===== config.mk =====
export PLATFORM = ihp-sg13g2
export DESIGN_NAME = controle_fatorial_mem
export DESIGN_NICKNAME = d
export VERILOG_FILES = /design/src/rtl/fatorial_pkg.sv /design/src/rtl/mult_desloca_soma.sv /design/src/rtl/controle_fatorial_mem.sv
export SDC_FILE = /design/constraint.sdc
export NUM_CORES = 1
export LEC_CHECK = 0
export BUFFER_PORTS_ARGS = -buffer_cell sg13g2_buf_2
export CELL_PAD_IN_SITES_DETAIL_PLACEMENT = 1
export CELL_PAD_IN_SITES_GLOBAL_PLACEMENT = 1
export CORE_UTILIZATION = 53
export CTS_CLUSTER_DIAMETER = 150
export DETAILED_ROUTE_END_ITERATION = 10
export GPL_TIMING_DRIVEN = 0
export MAX_ROUTING_LAYER = Metal4
export PLACE_DENSITY = 0.88
export SLEW_MARGIN = 20
export SYNTH_ARGS = -nofsm -noshare
export SYNTH_HDL_FRONTEND = slang
export SYNTH_SLANG_ARGS = --single-unit

===== constraint.sdc =====
create_clock -name clock -period 4.3 [get_ports clock]
set_input_delay 0.645 -clock clock [delete_from_list [all_inputs] [get_ports clock]]
set_output_delay 0.645 -clock clock [all_outputs]
set_load 0.01 [all_outputs]

===== src/rtl/fatorial_pkg.sv =====
// Shared definitions for the memory-side factorial controller: widths, addresses, states, status layout.
package fatorial_pkg;

    localparam int unsigned LARGURA   = 8;
    localparam int unsigned LARG_END  = 3;
    localparam int unsigned ITERACOES = LARGURA;

    localparam logic [LARG_END-1:0] END_N      = 3'd0;
    localparam logic [LARG_END-1:0] END_RES    = 3'd1;
    localparam logic [LARG_END-1:0] END_STATUS = 3'd2;

    localparam int unsigned STATUS_BIT_OVF    = 1;
    localparam int unsigned STATUS_BIT_VALIDO = 0;

    typedef enum logic [2:0] {
        OCIOSO  = 3'd0,
        LE_N    = 3'd1,
        CARREGA = 3'd2,
        MULT    = 3'd3,
        DECR    = 3'd4,
        ESC_RES = 3'd5,
        ESC_ST  = 3'd6,
        FIM     = 3'd7
    } estado_t;

    // Status word written at the end of every run; valido is always set.
    function automatic logic [LARGURA-1:0] palavra_status(input logic ovf);
        logic [LARGURA-1:0] w;
        w                    = '0;
        w[STATUS_BIT_OVF]    = ovf;
        w[STATUS_BIT_VALIDO] = 1'b1;
        return w;
    endfunction

endpackage


===== src/rtl/mult_desloca_soma.sv =====
// 8x8 unsigned shift-add multiplier; fim pulses on the 8th cycle after ini with prod valid.
module mult_desloca_soma
    import fatorial_pkg::*;
(
    input  logic                   clock,
    input  logic                   reset,
    input  logic                   ini,
    input  logic [LARGURA-1:0]     a,
    input  logic [LARGURA-1:0]     b,
    output logic [2*LARGURA-1:0]   prod,
    output logic                   fim
);

    localparam int unsigned LARG_CNT = 4;

    logic [2*LARGURA-1:0] mcand_q, mcand_d;
    logic [LARGURA-1:0]   mplier_q, mplier_d;
    logic [2*LARGURA-1:0] prod_q, prod_d;
    logic [LARG_CNT-1:0]  cnt_q, cnt_d;
    logic                 ativo_q, ativo_d;
    logic                 fim_q, fim_d;

    // Multiplier registers.
    always_ff @(posedge clock) begin
        if (reset) begin
            mcand_q  <= '0;
            mplier_q <= '0;
            prod_q   <= '0;
            cnt_q    <= '0;
            ativo_q  <= 1'b0;
            fim_q    <= 1'b0;
        end else begin
            mcand_q  <= mcand_d;
            mplier_q <= mplier_d;
            prod_q   <= prod_d;
            cnt_q    <= cnt_d;
            ativo_q  <= ativo_d;
            fim_q    <= fim_d;
        end
    end

    // The load cycle already performs the first partial product, so 8 steps end in time for fim.
    always_comb begin
        mcand_d  = mcand_q;
        mplier_d = mplier_q;
        prod_d   = prod_q;
        cnt_d    = cnt_q;
        ativo_d  = ativo_q;
        fim_d    = 1'b0;
        if (ini) begin
            prod_d   = b[0] ? {{LARGURA{1'b0}}, a} : '0;
            mcand_d  = {{(LARGURA-1){1'b0}}, a, 1'b0};
            mplier_d = b >> 1;
            cnt_d    = LARG_CNT'(1);
            ativo_d  = 1'b1;
        end else if (ativo_q) begin
            prod_d   = prod_q + (mplier_q[0] ? mcand_q : '0);
            mcand_d  = mcand_q << 1;
            mplier_d = mplier_q >> 1;
            cnt_d    = cnt_q + LARG_CNT'(1);
            if (cnt_q == LARG_CNT'(ITERACOES - 1)) begin
                ativo_d = 1'b0;
                fim_d   = 1'b1;
            end
        end
    end

    assign prod = prod_q;
    assign fim  = fim_q;

endmodule


===== src/rtl/controle_fatorial_mem.sv =====
// Reads N from data memory, computes N! with the shift-add multiplier, writes result and status back.
module controle_fatorial_mem
    import fatorial_pkg::*;
(
    input  logic                clock,
    input  logic                reset,
    input  logic                inicio,
    input  logic [LARGURA-1:0]  DadoLido,
    output logic [LARG_END-1:0] Endereco,
    output logic [LARGURA-1:0]  DadoEscr,
    output logic                EscMem,
    output logic                LerMem,
    output logic                ocupado,
    output logic                pronto
);

    estado_t              estado_q, estado_d;
    logic [LARGURA-1:0]   n_q, n_d;
    logic [LARGURA-1:0]   acc_q, acc_d;
    logic [LARGURA-1:0]   cont_q, cont_d;
    logic                 ovf_q, ovf_d;

    logic [LARG_END-1:0]  endereco_q, endereco_d;
    logic [LARGURA-1:0]   dado_escr_q, dado_escr_d;
    logic                 esc_mem_q, esc_mem_d;
    logic                 ler_mem_q, ler_mem_d;
    logic                 ocupado_q, ocupado_d;
    logic                 pronto_q, pronto_d;

    logic                 mul_ini_c;
    logic [LARGURA-1:0]   mul_a_c;
    logic [LARGURA-1:0]   mul_b_c;
    logic [2*LARGURA-1:0] mul_prod;
    logic                 mul_fim;
    logic [LARGURA-1:0]   cont_menos1_c;

    assign cont_menos1_c = cont_q - LARGURA'(1);

    mult_desloca_soma u_mult (
        .clock (clock),
        .reset (reset),
        .ini   (mul_ini_c),
        .a     (mul_a_c),
        .b     (mul_b_c),
        .prod  (mul_prod),
        .fim   (mul_fim)
    );

    // State, datapath and registered memory-side outputs.
    always_ff @(posedge clock) begin
        if (reset) begin
            estado_q    <= OCIOSO;
            n_q         <= '0;
            acc_q       <= '0;
            cont_q      <= '0;
            ovf_q       <= 1'b0;
            endereco_q  <= '0;
            dado_escr_q <= '0;
            esc_mem_q   <= 1'b0;
            ler_mem_q   <= 1'b0;
            ocupado_q   <= 1'b0;
            pronto_q    <= 1'b0;
        end else begin
            estado_q    <= estado_d;
            n_q         <= n_d;
            acc_q       <= acc_d;
            cont_q      <= cont_d;
            ovf_q       <= ovf_d;
            endereco_q  <= endereco_d;
            dado_escr_q <= dado_escr_d;
            esc_mem_q   <= esc_mem_d;
            ler_mem_q   <= ler_mem_d;
            ocupado_q   <= ocupado_d;
            pronto_q    <= pronto_d;
        end
    end

    // Next state, datapath updates and outputs decoded from the state being entered.
    always_comb begin
        estado_d    = estado_q;
        n_d         = n_q;
        acc_d       = acc_q;
        cont_d      = cont_q;
        ovf_d       = ovf_q;
        mul_ini_c   = 1'b0;
        mul_a_c     = acc_q;
        mul_b_c     = cont_q;
        endereco_d  = '0;
        dado_escr_d = '0;
        esc_mem_d   = 1'b0;
        ler_mem_d   = 1'b0;
        ocupado_d   = 1'b0;
        pronto_d    = 1'b0;

        case (estado_q)
            OCIOSO: begin
                if (inicio) estado_d = LE_N;
            end
            LE_N: begin
                n_d      = DadoLido;
                estado_d = CARREGA;
            end
            CARREGA: begin
                acc_d  = LARGURA'(1);
                cont_d = n_q;
                ovf_d  = 1'b0;
                if (n_q <= LARGURA'(1)) begin
                    estado_d = ESC_RES;
                end else begin
                    mul_ini_c = 1'b1;
                    mul_a_c   = LARGURA'(1);
                    mul_b_c   = n_q;
                    estado_d  = MULT;
                end
            end
            MULT: begin
                if (mul_fim) begin
                    if (mul_prod[2*LARGURA-1:LARGURA] != '0) begin
                        ovf_d = 1'b1;
                        acc_d = '1;
                    end else begin
                        acc_d = mul_prod[LARGURA-1:0];
                    end
                    estado_d = DECR;
                end
            end
            DECR: begin
                // Overflow also retires through here so every multiply step costs the same 9 cycles.
                if (ovf_q) begin
                    estado_d = ESC_RES;
                end else begin
                    cont_d = cont_menos1_c;
                    if (cont_menos1_c == LARGURA'(1)) begin
                        estado_d = ESC_RES;
                    end else begin
                        mul_ini_c = 1'b1;
                        mul_a_c   = acc_q;
                        mul_b_c   = cont_menos1_c;
                        estado_d  = MULT;
                    end
                end
            end
            ESC_RES: estado_d = ESC_ST;
            ESC_ST:  estado_d = FIM;
            FIM:     estado_d = OCIOSO;
            default: estado_d = OCIOSO;
        endcase

        ocupado_d = (estado_d != OCIOSO);
        case (estado_d)
            LE_N: begin
                endereco_d = END_N;
                ler_mem_d  = 1'b1;
            end
            ESC_RES: begin
                endereco_d  = END_RES;
                dado_escr_d = acc_d;
                esc_mem_d   = 1'b1;
            end
            ESC_ST: begin
                endereco_d  = END_STATUS;
                dado_escr_d = palavra_status(ovf_d);
                esc_mem_d   = 1'b1;
            end
            FIM: begin
                pronto_d = 1'b1;
            end
            default: ;
        endcase
    end

    assign Endereco = endereco_q;
    assign DadoEscr = dado_escr_q;
    assign EscMem   = esc_mem_q;
    assign LerMem   = ler_mem_q;
    assign ocupado  = ocupado_q;
    assign pronto   = pronto_q;

endmodule


---- Word-level counts from Yosys, hierarchy flattened ----
Index checks and enable logic that the tools add are counted.
storage, ports and cells
  register bits after elaboration ......... 87
  input port bits ......................... 11
  word-level logic and storage cells ...... 90
operators by class
  $add $sub $neg .......................... 3
  order comparisons ....................... 1
  equal/unequal tests ..................... 14
  muxes and demuxes ....................... 43
  bitwise gates (word level) .............. 1
  reduce and logical (&&, ||, !) cells .... 9
operators with widths
  cell                                                            number
  2-to-1 mux 8 bit                                                9
  case mux 8 bit (2 select lines)                                 4
  2-to-1 mux 16 bit                                               3
  case mux 3 bit (8 select lines)                                 1
  == test 3 bit, second input constant                            7
  2-to-1 mux 9 bit                                                2
  adder 16 bit                                                    1
  2-to-1 mux 3 bit                                                5
  2-to-1 mux 1 bit                                                14
  2-to-1 mux 7 bit                                                2
  == test 8 x 1 -> 1 bit, second input constant                   1
  less-or-equal comparator 8 x 1 -> 1 bit, second input constant  1
  nonzero test 8 bit                                              1
  subtractor 8 x 1 -> 8 bit, second input constant                1
  == test 3 x 1 -> 1 bit, second input constant                   2
  == test 3 x 2 -> 1 bit, second input constant                   2
  adder 4 x 1 -> 4 bit, second input constant                     1
  == test 4 x 3 -> 1 bit, second input constant                   1
  case mux 1 bit (2 select lines)                                 2
  case mux 2 bit (2 select lines)                                 1
  nonzero test 2 bit                                              2
  OR reduction 2 bit                                              2
  zero test 3 bit                                                 1
  nonzero test 3 bit                                              1
  other kinds (4)                                                 4

---- Depth between registers and ports, before layout ----
Gate-level depths: netlist of the first run.
  word-level depth ........................ 8
  gate-level depth with buffers ........... 13
  mapped depth without buffers ............ 9

---- Hierarchy ----
A second synthesis of the first run with hierarchy kept.
second synthesis, totals
  cell total of the unflattened synthesis .. 628
  area total of the unflattened synthesis .. 9174.7 µm²
by module, submodules not included
  module                 times used  cells an instance  area each (µm²)
  mult_desloca_soma      1           379                5265.1
  controle_fatorial_mem  1           249                3909.6

---- Least setup slack after synthesis of the first run ----
OpenSTA, ideal clock, no wires.
  kind .................................... register -> register
  start point ............................. register u_mult.prod_q[1] (netlist: u_mult.prod[1])
  end point ............................... register u_mult.prod_q[15] (netlist: u_mult.prod[15])
  library setup time ...................... 0.124 ns
  arrival ................................. 1.597 ns
  data required time ...................... 4.176 ns
  path slack .............................. 2.579 ns
  cell stages (with the launch flop) ...... 10
  path buffers ............................ 0
  cell sequence ........................... dfrbpq_1 > a21o_2 > nand3_1 > and4_2 > nor4_2 > a221oi_1 > nor3_2 > o21ai_1 > and4_1 > or4_1
on the way
  cells in the longest elaborated chain, start to end .. 3
ends and longest elaborated chain
  element                   RTL line                 RTL
  start: declaration        mult_desloca_soma.sv:18  logic [2*LARGURA-1:0] prod_q, prod_d;
  start signal: assignment  mult_desloca_soma.sv:35  prod_q <= prod_d;
  adder 16 bit              mult_desloca_soma.sv:57  prod_d = prod_q + (mplier_q[0] ? mcand_q : '0);
  2-to-1 mux 16 bit         mult_desloca_soma.sv:56  end else if (ativo_q) begin
  2-to-1 mux 16 bit         mult_desloca_soma.sv:50  if (ini) begin
No other way between the ends. The select of a mux whose other input is x is not followed.
A chain may end at the register's enable or synchronous reset.

---- Worst setup path after layout of the first run ----
Ends and elaborated chain as after synthesis.

==> results of run 1 <==
[critical path, cell delays in order, from the launching register on]
cell and delay, ns:
dfrbpq_1 0.24, a21o_2 0.16, nand3_1 0.11, and4_2 0.15, nor4_2 0.39, a221oi_1 0.25, nor3_2 0.28, o21ai_1 0.17
and4_1 0.12, or4_1 0.17
[state kept, by name, summed over array words and instances, names as in the netlist]
signal,count
u_mult.mplier_q,7
EscMem,1
LerMem,1
Endereco,2
acc_q,8
DadoEscr,8
u_mult.mcand_q,15
n_q,8
u_mult.cnt_q,4
ocupado,1
pronto,1
u_mult.fim,1
ovf_q,1
cont_q,8
u_mult.ativo_q,1
estado_q,3
u_mult.prod,16
[cell usage in the layout, fill, tap and decap left out]
cell	netlist	final
buf_1	49	88
dfrbpq_1	86	86
tiehi	1	86
nand2_1	78	78
nor2_1	71	71
a21oi_1	69	69
o21ai_1	48	48
inv_1	29	39
nor3_1	34	34
buf_2	7	30
a22oi_1	29	29
nand3_1	24	24
and2_1	21	21
buf_8	3	19
a221oi_1	16	16
nand4_1	14	14
xnor2_1	13	13
xor2_1	11	11
a21o_1	10	10
nand2b_1	9	9
mux2_1	9	9
nor2b_1	7	7
nor4_1	5	5
and3_1	5	5
nand3b_1	4	4
or4_1	4	4
or3_1	3	3
nor3_2	2	2
or2_1	2	2
buf_4	1	2
and4_2	2	2
and4_1	2	2
or2_2	1	1
a21o_2	1	1
nor4_2	1	1
and3_2	1	1
or4_2	1	1
tielo	1	1
[stage by stage]
step,std cells,instance area (um^2),setup slack [ns]
after floorplan,759,10300,2.58
after global placement,782,10500,2.29
after detailed placement,821,10800,2.19
after CTS,848,11200,2.15
after global routing,848,11200,1.93
final,848,11200,2.14
[power groups by stage]
stage / clock network [mW] / logic, mW / registers, mW
after floorplan: 0 / 0.134 / 1.15
after global placement: 0 / 0.178 / 1.16
after detailed placement: 0 / 0.198 / 1.16
after CTS: 0.521 / 0.201 / 1.14
after global routing: 0.557 / 0.230 / 1.15
final: 0.515 / 0.205 / 1.14
[cells by family (layout without fill, tap and decap cells)]
family | Yosys count | count (layout) | share of synthesized area [%]
compound gates | 173 | 173 | 18.1
xor+xnor | 24 | 24 | 3.60
buf+inv | 89 | 178 | 6.84
flops | 86 | 86 | 43.5
mux | 9 | 9 | 1.69
other cells | 2 | 87 | 0.150
simple gates | 291 | 291 | 26.2
[cell type report]
class | instances | area [um^2] | area share [%]
Sequential cell | 86 | 4210 | 37.5
Multi-Input combinational cell | 497 | 4800 | 42.7
Buffer | 60 | 504 | 4.49
Clock inverter | 10 | 54.4 | 0.484
Clock buffer | 17 | 392 | 3.49
Tie cell | 87 | 631 | 5.62
Timing Repair Buffer | 62 | 492 | 4.37
Inverter | 29 | 158 | 1.40
[per-layer routing]
layer	track usage (%)	up-vias	part of all wire [%]
Metal4	0.236	0	4.7
Metal2	29.5	2547	53
Metal5	-	-	0
Metal1	-	2671	-
Metal3	16.4	181	42
[worst min-delay path by stage]
stage	slack (ns)	depth (start not counted)	endpoint	start
after floorplan	0.24	1	u_mult.fim	u_mult.cnt_q[3]
after global placement	0.25	1	u_mult.fim	u_mult.cnt_q[3]
after detailed placement	0.26	1	u_mult.fim	u_mult.cnt_q[3]
after CTS	0.28	1	u_mult.fim	u_mult.cnt_q[3]
after global routing	0.28	1	u_mult.fim	u_mult.cnt_q[3]
final	0.27	1	u_mult.fim	u_mult.cnt_q[3]
==> out/qor.csv, run 1 <==
metric,value,unit
number of diodes,0,
violated checks,max-fanout violations,
Clock power frac,27.6,%
Clock Path Buffers,2,
Leak Pwr,364,nW
Area growth syn-to-layout,16.1,%
"area leader, netlist",dfrbpq_1,
Power Total,1.87,mW
RR Startpoint,u_mult.prod[1],
initial antenna violation count,0,
Synth Flop Type,dfrbpq_1,
Pre-antenna DRT Iters,5,
gr ovfl total,0,
Hold WS,0.266,ns
ratio of cells with drive above 1 in the final layout,7.08,%
hpwl dp,17800,um
Die X,170,um
input/output buffers,23,
status,"finished, violations left",
Metal2 wire length,12100,um
synthesized netlist cell count,674,
CTS root buf,buf_4,
Critical Path AT,2.38,ns
Metal4 routed WL,1080,um
Worst Path Required,4.52,ns
synthesized area per cell,14.4,um^2
Tcrit/Tclk final,50.2,%
Worst Setup End Kind,flip-flop,
die footprint,0.0290,mm^2
P_int,1.48,mW
Rel. slew slack,82.8,%
Comb power frac,11.0,%
"setup slack, reg-to-reg",2.14,ns
RSZ-0062 raised after global routing,false,
Worst Path Max Fanout,8,
H-tree levels,4,
f_max,463,MHz
reg2reg end,u_mult.prod[15],
CP Launch Point,u_mult.prod[1],
# fillers,1284,
Least-Margin Pin Slew,0.432,ns
num rows,35,
# IOs,26,
most common cell in the netlist,dfrbpq_1,
global-route wire length before repair,37000,um
post-cts resize count,0,
Max VDD drop,3850,uV
"Setup violations, final",0,
Post-Syn Area,0.00969,mm^2
initial core utilization,54.3,%
1st-iter DRT viols,319,
largest cells by area after synthesis,"dfrbpq_1, a21oi_1, nand2_1",
clock-pin slew on the worst setup and hold paths,0.04,ns
number of global-route vias before repair,5525,
max cap viols,0,
remaining antenna violation count,0,
GPL Wtd Cong,0.573,
routed len/inst,27.0,um
drt total wl,22900,um
PwrDens,166,mW/mm^2
fin. max-slew vios,0,
worst r2r path cells,9,
setup_tns,0,ns
Avg Vias per Cell,6.37,
CP endpoint,u_mult.prod[15],
worst hold path type,reg2reg,
Post-synth top cells,"dfrbpq_1, nand2_1, nor2_1",
Post-CTS Setup Bufs,0,
Switching Share,20.4,%
GRT Resource Usage Total,15.5,%
Max Clock Skew,0.00510,ns
post-synth top area share,43.5,%
Inserted Clock Buffers,17,
reported net switching power,0.380,mW
library cells used by synthesis,38,
final core occ,63.0,%
startpoint type of the worst setup path,flip-flop,
worst skew pair latency,0.34,ns
clock net sink count,86,
core area,0.0178,mm^2
TritonCTS clock tree,done,
residual DRC count,0,
# Taps,0,
DIE HEIGHT,170,um
Final min period,2.16,ns
max-fanout violation count,1,
via count,5399,
number of synthesis warnings,1,
sequential area share after synthesis,43.5,%
sequential power share,61.4,%
Seq cells post-synth,86,
Metal3 WL,9730,um
largest net degree at the start of global routing,17,
critical path class,reg2reg,
final net count,851,
Post-CTS Hold Fix Bufs,0,
"Hold Vio Cnt, Final",0,
No activity file was read; power rests on OpenSTA's default activity.
==> run 2, diff against run 1 <==
ABC_AREA = 1   (was not set)
CORE_UTILIZATION = 44   (was 53)
PLACE_DENSITY = 0.78   (was 0.88)
clock period = 1.97 ns   (was 4.3 ns; I/O delays follow)
==> run 2 against run 1 <==
The flow finishes with violations (max-fanout violations, negative setup slack); worst setup slack worse by 2.3 ns; maximum frequency decreased by 0.43%; combinational power rose to 12 times the previous value; non-clock buffer count is 76 higher; hold slack got worse by 0.13 ns; global-route usage is 0.76 points lower; largest cell class is now sequential cells; largest power group unchanged.
==> out/qor.csv, run 2 <==
metric,value,unit,change
synthesized area per cell,15.0,um^2,+4.5%
core area,0.0180,mm^2,+1.1%
ratio of cells with drive above 1 in the final layout,16.3,%,+9.3 points
1st-iter DRT viols,484,,+52%
H-tree levels,4,,unchanged
remaining antenna violation count,0,,unchanged
max-fanout violation count,1,,unchanged
clock net sink count,86,,unchanged
startpoint type of the worst setup path,flip-flop,,
worst skew pair latency,0.35,ns,about the same
"commonest cells after routing, fill and taps aside","buf_1, tiehi, dfrbpq_1, inv_1, a21oi_1",,
Worst Setup End Kind,flip-flop,,
input/output buffers,23,,unchanged
sequential power share,45.8,%,-16 points
violated checks,"max-fanout violations, negative setup slack",,
GRT Resource Usage Total,14.7,%,-0.76 points
Tcrit/Tclk final,110,%,+60 points
Worst Path Required,2.18,ns,-2.34 ns
f_max,461,MHz,-0.43%
initial core utilization,45.6,%,-8.6 points
area post-placement,0.00923,mm^2,-14%
reg2reg end,u_mult.prod[3],,
critical path class,reg2reg,,
Leak Pwr,391,nW,+7.6%
number of synthesis warnings,1,,unchanged
max cap viols,0,,unchanged
drt total wl,25600,um,+12%
# IOs,26,,unchanged
Post-synth top cells,"dfrbpq_1, a21oi_1, nand2_1",,
residual DRC count,0,,unchanged
Synth Flop Type,dfrbpq_1,,
via count,5161,,-4.4%
global-route wire length before repair,35000,um,-5.5%
routed len/inst,30.7,um,+14%
final core occ,61.8,%,-1.2 points
post-synth top area share,51.2,%,+7.7 points
largest cells by area after synthesis,"dfrbpq_1, a21oi_1, nand2_1",,
HP Start,inicio,,
"Setup violations, final",26,,+26
Hold Path Depth,3,,+2
Comb power frac,37.2,%,+26 points
Post-Syn Area,0.00823,mm^2,-15%
TritonCTS clock tree,done,,
pre-CTS WS,-0.628,ns,-2.82 ns
gr ovfl total,0,,unchanged
worst hold path type,in2reg,,
Clock Path Buffers,2,,unchanged
RR Startpoint,u_mult.mplier_q[0],,
Post-CTS Hold Fix Bufs,0,,unchanged
Critical Path AT,2.38,ns,about the same
initial antenna violation count,0,,unchanged
Avg Vias per Cell,6.20,,-2.7%
worst r2r path cells,21,,+12
Max VDD drop,6210,uV,+61%
number of diodes,0,,unchanged
synthesized netlist cell count,548,,-19%
sequential area share after synthesis,51.2,%,+7.7 points
RSZ-0062 raised after global routing,true,,
library cells used by synthesis,34,,-11%
Rel. slew slack,83.1,%,+0.32 points
Inserted Clock Buffers,17,,unchanged
P_int,4.58,mW,+210%
final net count,836,,-1.8%
PwrDens,600,mW/mm^2,+260%
clock-pin slew on the worst setup and hold paths,0.04,ns,about the same
"area leader, netlist",dfrbpq_1,,
Die X,172,um,+0.93%
"most common cell after layout, fill and taps aside",buf_1,,
Max Clock Skew,0.00948,ns,+0.00437 ns
Area growth syn-to-layout,35.4,%,
max FFs per register,16,,unchanged
die footprint,0.0295,mm^2,+1.9%
Pre-antenna DRT Iters,5,,unchanged
hpwl dp,13700,um,-23%
Final WS setup,-0.200,ns,-2.34 ns
"Hold Vio Cnt, Final",0,,unchanged
most common cell in the netlist,dfrbpq_1,,
# Taps,0,,unchanged
"setup slack, reg-to-reg",-0.20,ns,-2.34 ns
num rows,35,,unchanged
Seq cells post-synth,86,,unchanged
Least-Margin Pin Slew,0.424,ns,-0.00805 ns
reported net switching power,2.11,mW,+450%
number of global-route vias before repair,4901,,-11%
Final min period,2.17,ns,+0.00941 ns
Worst Path Max Fanout,7,,-1
fin. max-slew vios,0,,unchanged
CTS root buf,buf_4,,
GPL Wtd Cong,0.541,,-5.6%
Switching Share,31.6,%,+11 points
post-route design area,0.0111,mm^2,-0.85%
Clock power frac,17.0,%,-11 points
status,"finished, violations left",,
hold worst-path end,LerMem,,
# fillers,1272,,-0.93%
largest net degree at the start of global routing,17,,unchanged
DIE HEIGHT,172,um,+0.93%
## run 2: changes by cell type after synthesis, sizes merged, moves of 12 or more
cell,delta
nor2,-33
nor2b,+15
and2,-17
nand4,-12
nor3,-18
inv,+37
buf,-36
a22oi,-19
## run 2: timing repair
item	4_1_cts	5_1_grt
setup endpoints to repair	50	45
setup buffers	112	43
pin swaps	15	22
resized for setup	38	58
## run 2: power groups by stage
stage | Sequential [mW] | Clock (mW) | Combinational [mW]
after floorplan | 2.98 | 0 | 0.917
after global placement | 3.02 | 0 | 1.22
after detailed placement | 3.03 | 0 | 1.36
after CTS | 3.01 | 1.13 | 1.63
after global routing | 3.08 | 1.22 | 2.64
final | 3.06 | 1.14 | 2.49
## run 2: through the flow
stage,hold slack [ns],std cells,TNS [ns],power (mW)
2_1_floorplan,0.277,633,0,3.90
3_3_place_gp,0.290,656,-2.18,4.24
3_5_place_dp,0.300,680,-16.65,4.40
4_1_cts,0.119,818,-0.0179,5.77
5_1_grt,0.0906,833,-8.23,6.94
6_report,0.134,833,-2.00,6.69
## run 2: kinds of logic after synthesis
kind of cell    synth area share (%)
other cells                    0.176
xor+xnor                        1.59
flops                           51.2
simple gates                    21.9
buf+inv                         7.49
compound gates                  17.7
## run 2: worst max-delay path by stage
| stage | endpoint | from | depth (start not counted) |
|---|---|---|---|
| finish | u_mult.prod[3] | u_mult.mplier_q[0] | 21 |
| global route | u_mult.prod[3] | u_mult.prod[1] | 19 |
| CTS | u_mult.prod[14] | u_mult.mplier_q[0] | 22 |
| detailed placement | u_mult.prod[14] | cont_q[0] | 17 |
| global placement | u_mult.prod[14] | cont_q[0] | 15 |
| floorplan | DadoEscr[1] | cont_q[0] | 18 |
## run 2: worst max-delay path: stages (launching register included)
cell and delay (ns):
dfrbpq_2 0.21, buf_8 0.08, buf_16 0.07, nand3_1 0.11
o21ai_1 0.09, buf_1 0.11, buf_1 0.07, buf_1 0.06
buf_1 0.06, buf_1 0.07, buf_1 0.07, buf_1 0.08
buf_1 0.08, buf_1 0.10, buf_1 0.09, buf_1 0.08
buf_1 0.07, buf_1 0.06, buf_1 0.08, xor2_1 0.15
a22oi_1 0.14, a21oi_1 0.11
## run 2: layout make-up
class / instances / area (um^2) / share of cell area [%]
inverters: 66 / 381 / 3.42
plain buffers: 25 / 327 / 2.93
multi-input cells: 369 / 3530 / 31.6
tie cells: 87 / 631 / 5.66
flip-flops and latches: 86 / 4220 / 37.8
clock buffers: 17 / 392 / 3.52
repair buffers: 173 / 1610 / 14.5
clock inverters: 10 / 54.4 / 0.488
## run 2: metal layers
layer | share of wire, % | up-vias | track usage [%] | routed length (um)
Metal5 | 0 | - | - | 0
Metal1 | - | 2377 | - | -
Metal4 | 10 | 0 | 1.17 | 2590
Metal3 | 37 | 328 | 14.1 | 9390
Metal2 | 53 | 2456 | 29.1 | 13600
==> run 3, diff against run 2 <==
--- a/config.mk
+++ b/config.mk
@@ -15,5 +15,5 @@
 export GPL_TIMING_DRIVEN = 0
 export MAX_ROUTING_LAYER = Metal4
-export PLACE_DENSITY = 0.78
+export PLACE_DENSITY = 0.9
 export SLEW_MARGIN = 20
 export SYNTH_ARGS = -nofsm -noshare
==> constraint.sdc (replaced) <==
create_clock -name clock -period 1.97 [get_ports clock]
set_input_delay 0.2955 -clock clock [delete_from_list [all_inputs] [get_ports clock]]
set_output_delay 0.2955 -clock clock [all_outputs]
set_load 0.005 [all_outputs]
==> run 3 against run 2 <==
The run still ends with max-fanout violations, negative setup slack unresolved; cell count is 4.3% lower; via count is 2.4% higher; register-to-register slack worse by 0.06 ns; flip-flop and latch count stayed put; maximum frequency is 2.8% lower; sequential share of layout area is 0.79 points higher; clock-buffer cell count stayed put; first-iteration DRC count is 18% lower; hold slack better by 0.0097 ns; combinational power is 2% lower; clock skew is 0.0012 ns lower; die area stayed put; critical path type unchanged; critical endpoint is now u_mult.prod[1]; largest power group unchanged.
==> out/qor.csv, run 3 (synthesis gave the netlist of run 2 again) <==
metric,value,unit,change
status,"finished, violations left",,
violated checks,"max-fanout violations, negative setup slack",,
H-tree levels,4,,unchanged
CP Buf/Inv Count,6,,-10
CTS root buf,buf_4,,
largest net degree at the start of global routing,17,,unchanged
drt total wl,27300,um,+6.7%
"most common cell after layout, fill and taps aside",buf_1,,
Worst Setup End Kind,flip-flop,,
Hold WS,0.143,ns,+0.00968 ns
Critical Path AT,2.43,ns,+0.05 ns
PwrDens,609,mW/mm^2,+1.6%
Inserted Clock Buffers,17,,unchanged
Post-CTS Hold Fix Bufs,0,,unchanged
CP max-delay cell,dfrbpq_2,,
routed len/inst,34.2,um,+12%
Rel. slew slack,79.1,%,-4.0 points
Post-Place Cells,680,,unchanged
num rows,35,,unchanged
Leak Pwr,410,nW,+4.7%
GRT Resource Usage Total,14.4,%,-0.30 points
"Hold Vio Cnt, Final",0,,unchanged
Worst Path Required,2.17,ns,about the same
Avg Vias per Cell,6.63,,+7.0%
clock-pin slew on the worst setup and hold paths,0.04,ns,about the same
setup_tns,-5.68,ns,-3.68 ns
Pre-antenna DRT Iters,4,,-1
# Taps,0,,unchanged
die footprint,0.0295,mm^2,unchanged
1st-iter DRT viols,397,,-18%
GR Metal4 Demand/Resource,0.908,%,-0.26 points
global-route wire length before repair,34400,um,-1.6%
Crit path largest cell delay,0.21,ns,about the same
"CP delay by family, top",simple AND/OR/NAND/NOR gates,,
RSZ-0062 raised after global routing,true,,
GPL Wtd Cong,0.541,,about the same
TritonCTS clock tree,done,,
"Setup violations, final",42,,+62%
hpwl dp,13900,um,+1.3%
fin cells,797,,-4.3%
clock net sink count,86,,unchanged
Power Total,6.65,mW,-0.50%
fin. max-slew vios,0,,unchanged
number of diodes,0,,unchanged
max FFs per register,16,,unchanged
input/output buffers,23,,unchanged
"commonest cells after routing, fill and taps aside","buf_1, tiehi, dfrbpq_1, inv_1, a21oi_1",,
# fillers,1255,,-1.3%
worst skew pair latency,0.35,ns,about the same
Die X,172,um,unchanged
max-fanout violation count,1,,unchanged
Final WS setup,-0.263,ns,-0.0630 ns
worst hold path type,in2reg,,
critical path class,reg2reg,,
Metal2 GRT Util,29.5,%,+0.42 points
max cap viols,0,,unchanged
HP Start,inicio,,
residual DRC count,0,,unchanged
CP cell instances,nor2_2 > nand2_2 > nor3_2 > inv_2 > nor2_2 > nand2b_1 > xor2_1 > nand3_1 > nand2_2 > nand2_2 > buf_8 > buf_16 > nor2_2 > buf_2 > buf_8 > buf_16 > a22oi_1 > a21oi_1,,
startpoint type of the worst setup path,flip-flop,,
Max VDD drop,14300,uV,+130%
Tcrit/Tclk final,113,%,+3.2 points
initial antenna violation count,0,,unchanged
number of global-route vias before repair,4873,,-0.57%
Clock Path Buffers,2,,unchanged
most used routing layer,Metal2,,
# IOs,26,,unchanged
CP Launch Point,cont_q[0],,
Worst Path Max Fanout,8,,+1
pre-CTS WS,-0.611,ns,+0.0177 ns
f_max,448,MHz,-2.8%
final net count,800,,-4.3%
Metal3 Use GR,13.2,%,-0.88 points
via count,5286,,+2.4%
Final min period,2.23,ns,+0.0630 ns
DIE HEIGHT,172,um,unchanged
core area,0.0180,mm^2,unchanged
Max Clock Skew,0.00823,ns,-0.00124 ns
Least-Margin Pin Slew,0.524,ns,+0.0997 ns
ratio of cells with drive above 1 in the final layout,18.7,%,+2.4 points
RR Startpoint,cont_q[0],,
remaining antenna violation count,0,,unchanged
initial core utilization,45.6,%,unchanged
gr ovfl total,0,,unchanged
Area growth syn-to-layout,32.6,%,
-- run 3: cell types whose count changed in the layout (fill, tap and decap cells not counted), moves of 2 or more --
cell     change
inv_1        -3
buf_1       -41
a21oi_1      -6
inv_4        -2
buf_8        +2
buf_2        +4
a21oi_2      +6
inv_2        +5
-- run 3: per-stage QoR --
stage / cell area, um^2 / utilization (%)
2_1_floorplan: 8850 / -
3_3_place_gp: 9060 / 50.2
3_5_place_dp: 9230 / 51.2
4_1_cts: 10200 / 56.8
5_1_grt: 10900 / 60.5
6_report: 10900 / 60.5
-- run 3: layout make-up --
cell class	instances	area [um^2]	share of cell area, %
Sequential cell	86	4220	38.6
Clock buffer	17	392	3.59
Inverter	66	379	3.47
Multi-Input combinational cell	369	3560	32.6
Timing Repair Buffer	138	1370	12.5
Clock inverter	10	54.4	0.499
Tie cell	87	631	5.78
Buffer	24	314	2.88
-- run 3: worst min-delay path, cell delays in order --
cell,delay (ns)
buf_2,0.06
nand3_1,0.06
nor2_1,0.04
-- run 3: per-layer routing --
| layer | up-vias | part of all wire (%) | wire length [um] |
|---|---|---|---|
| Metal1 | 2308 | - | - |
| Metal2 | 2538 | 52 | 14200 |
| Metal3 | 440 | 35 | 9520 |
| Metal4 | 0 | 13 | 3540 |
| Metal5 | - | 0 | 0 |
-- run 3: final timing paths --
kind | to | slack (ns) | cells after the start
max reg2reg | u_mult.prod[1] | -0.26 | 18
max | u_mult.prod[1] | -0.26 | 18
min reg2reg | u_mult.prod[11] | 0.30 | 2
min | LerMem | 0.14 | 3
-- run 3: power breakdown --
group          switching, mW  total [mW]  internal, mW
combinational           1.40        2.43          1.03
clock                  0.529        1.16         0.629
sequential             0.225        3.06          2.84
total                   2.16        6.65          4.50
-- run 3: timing repair --
item	in CTS	in global routing
cloned	0	0
resized for setup	38	68
endpoints found under the setup margin	50	46
pin swaps	8	27
setup buffers	58	64
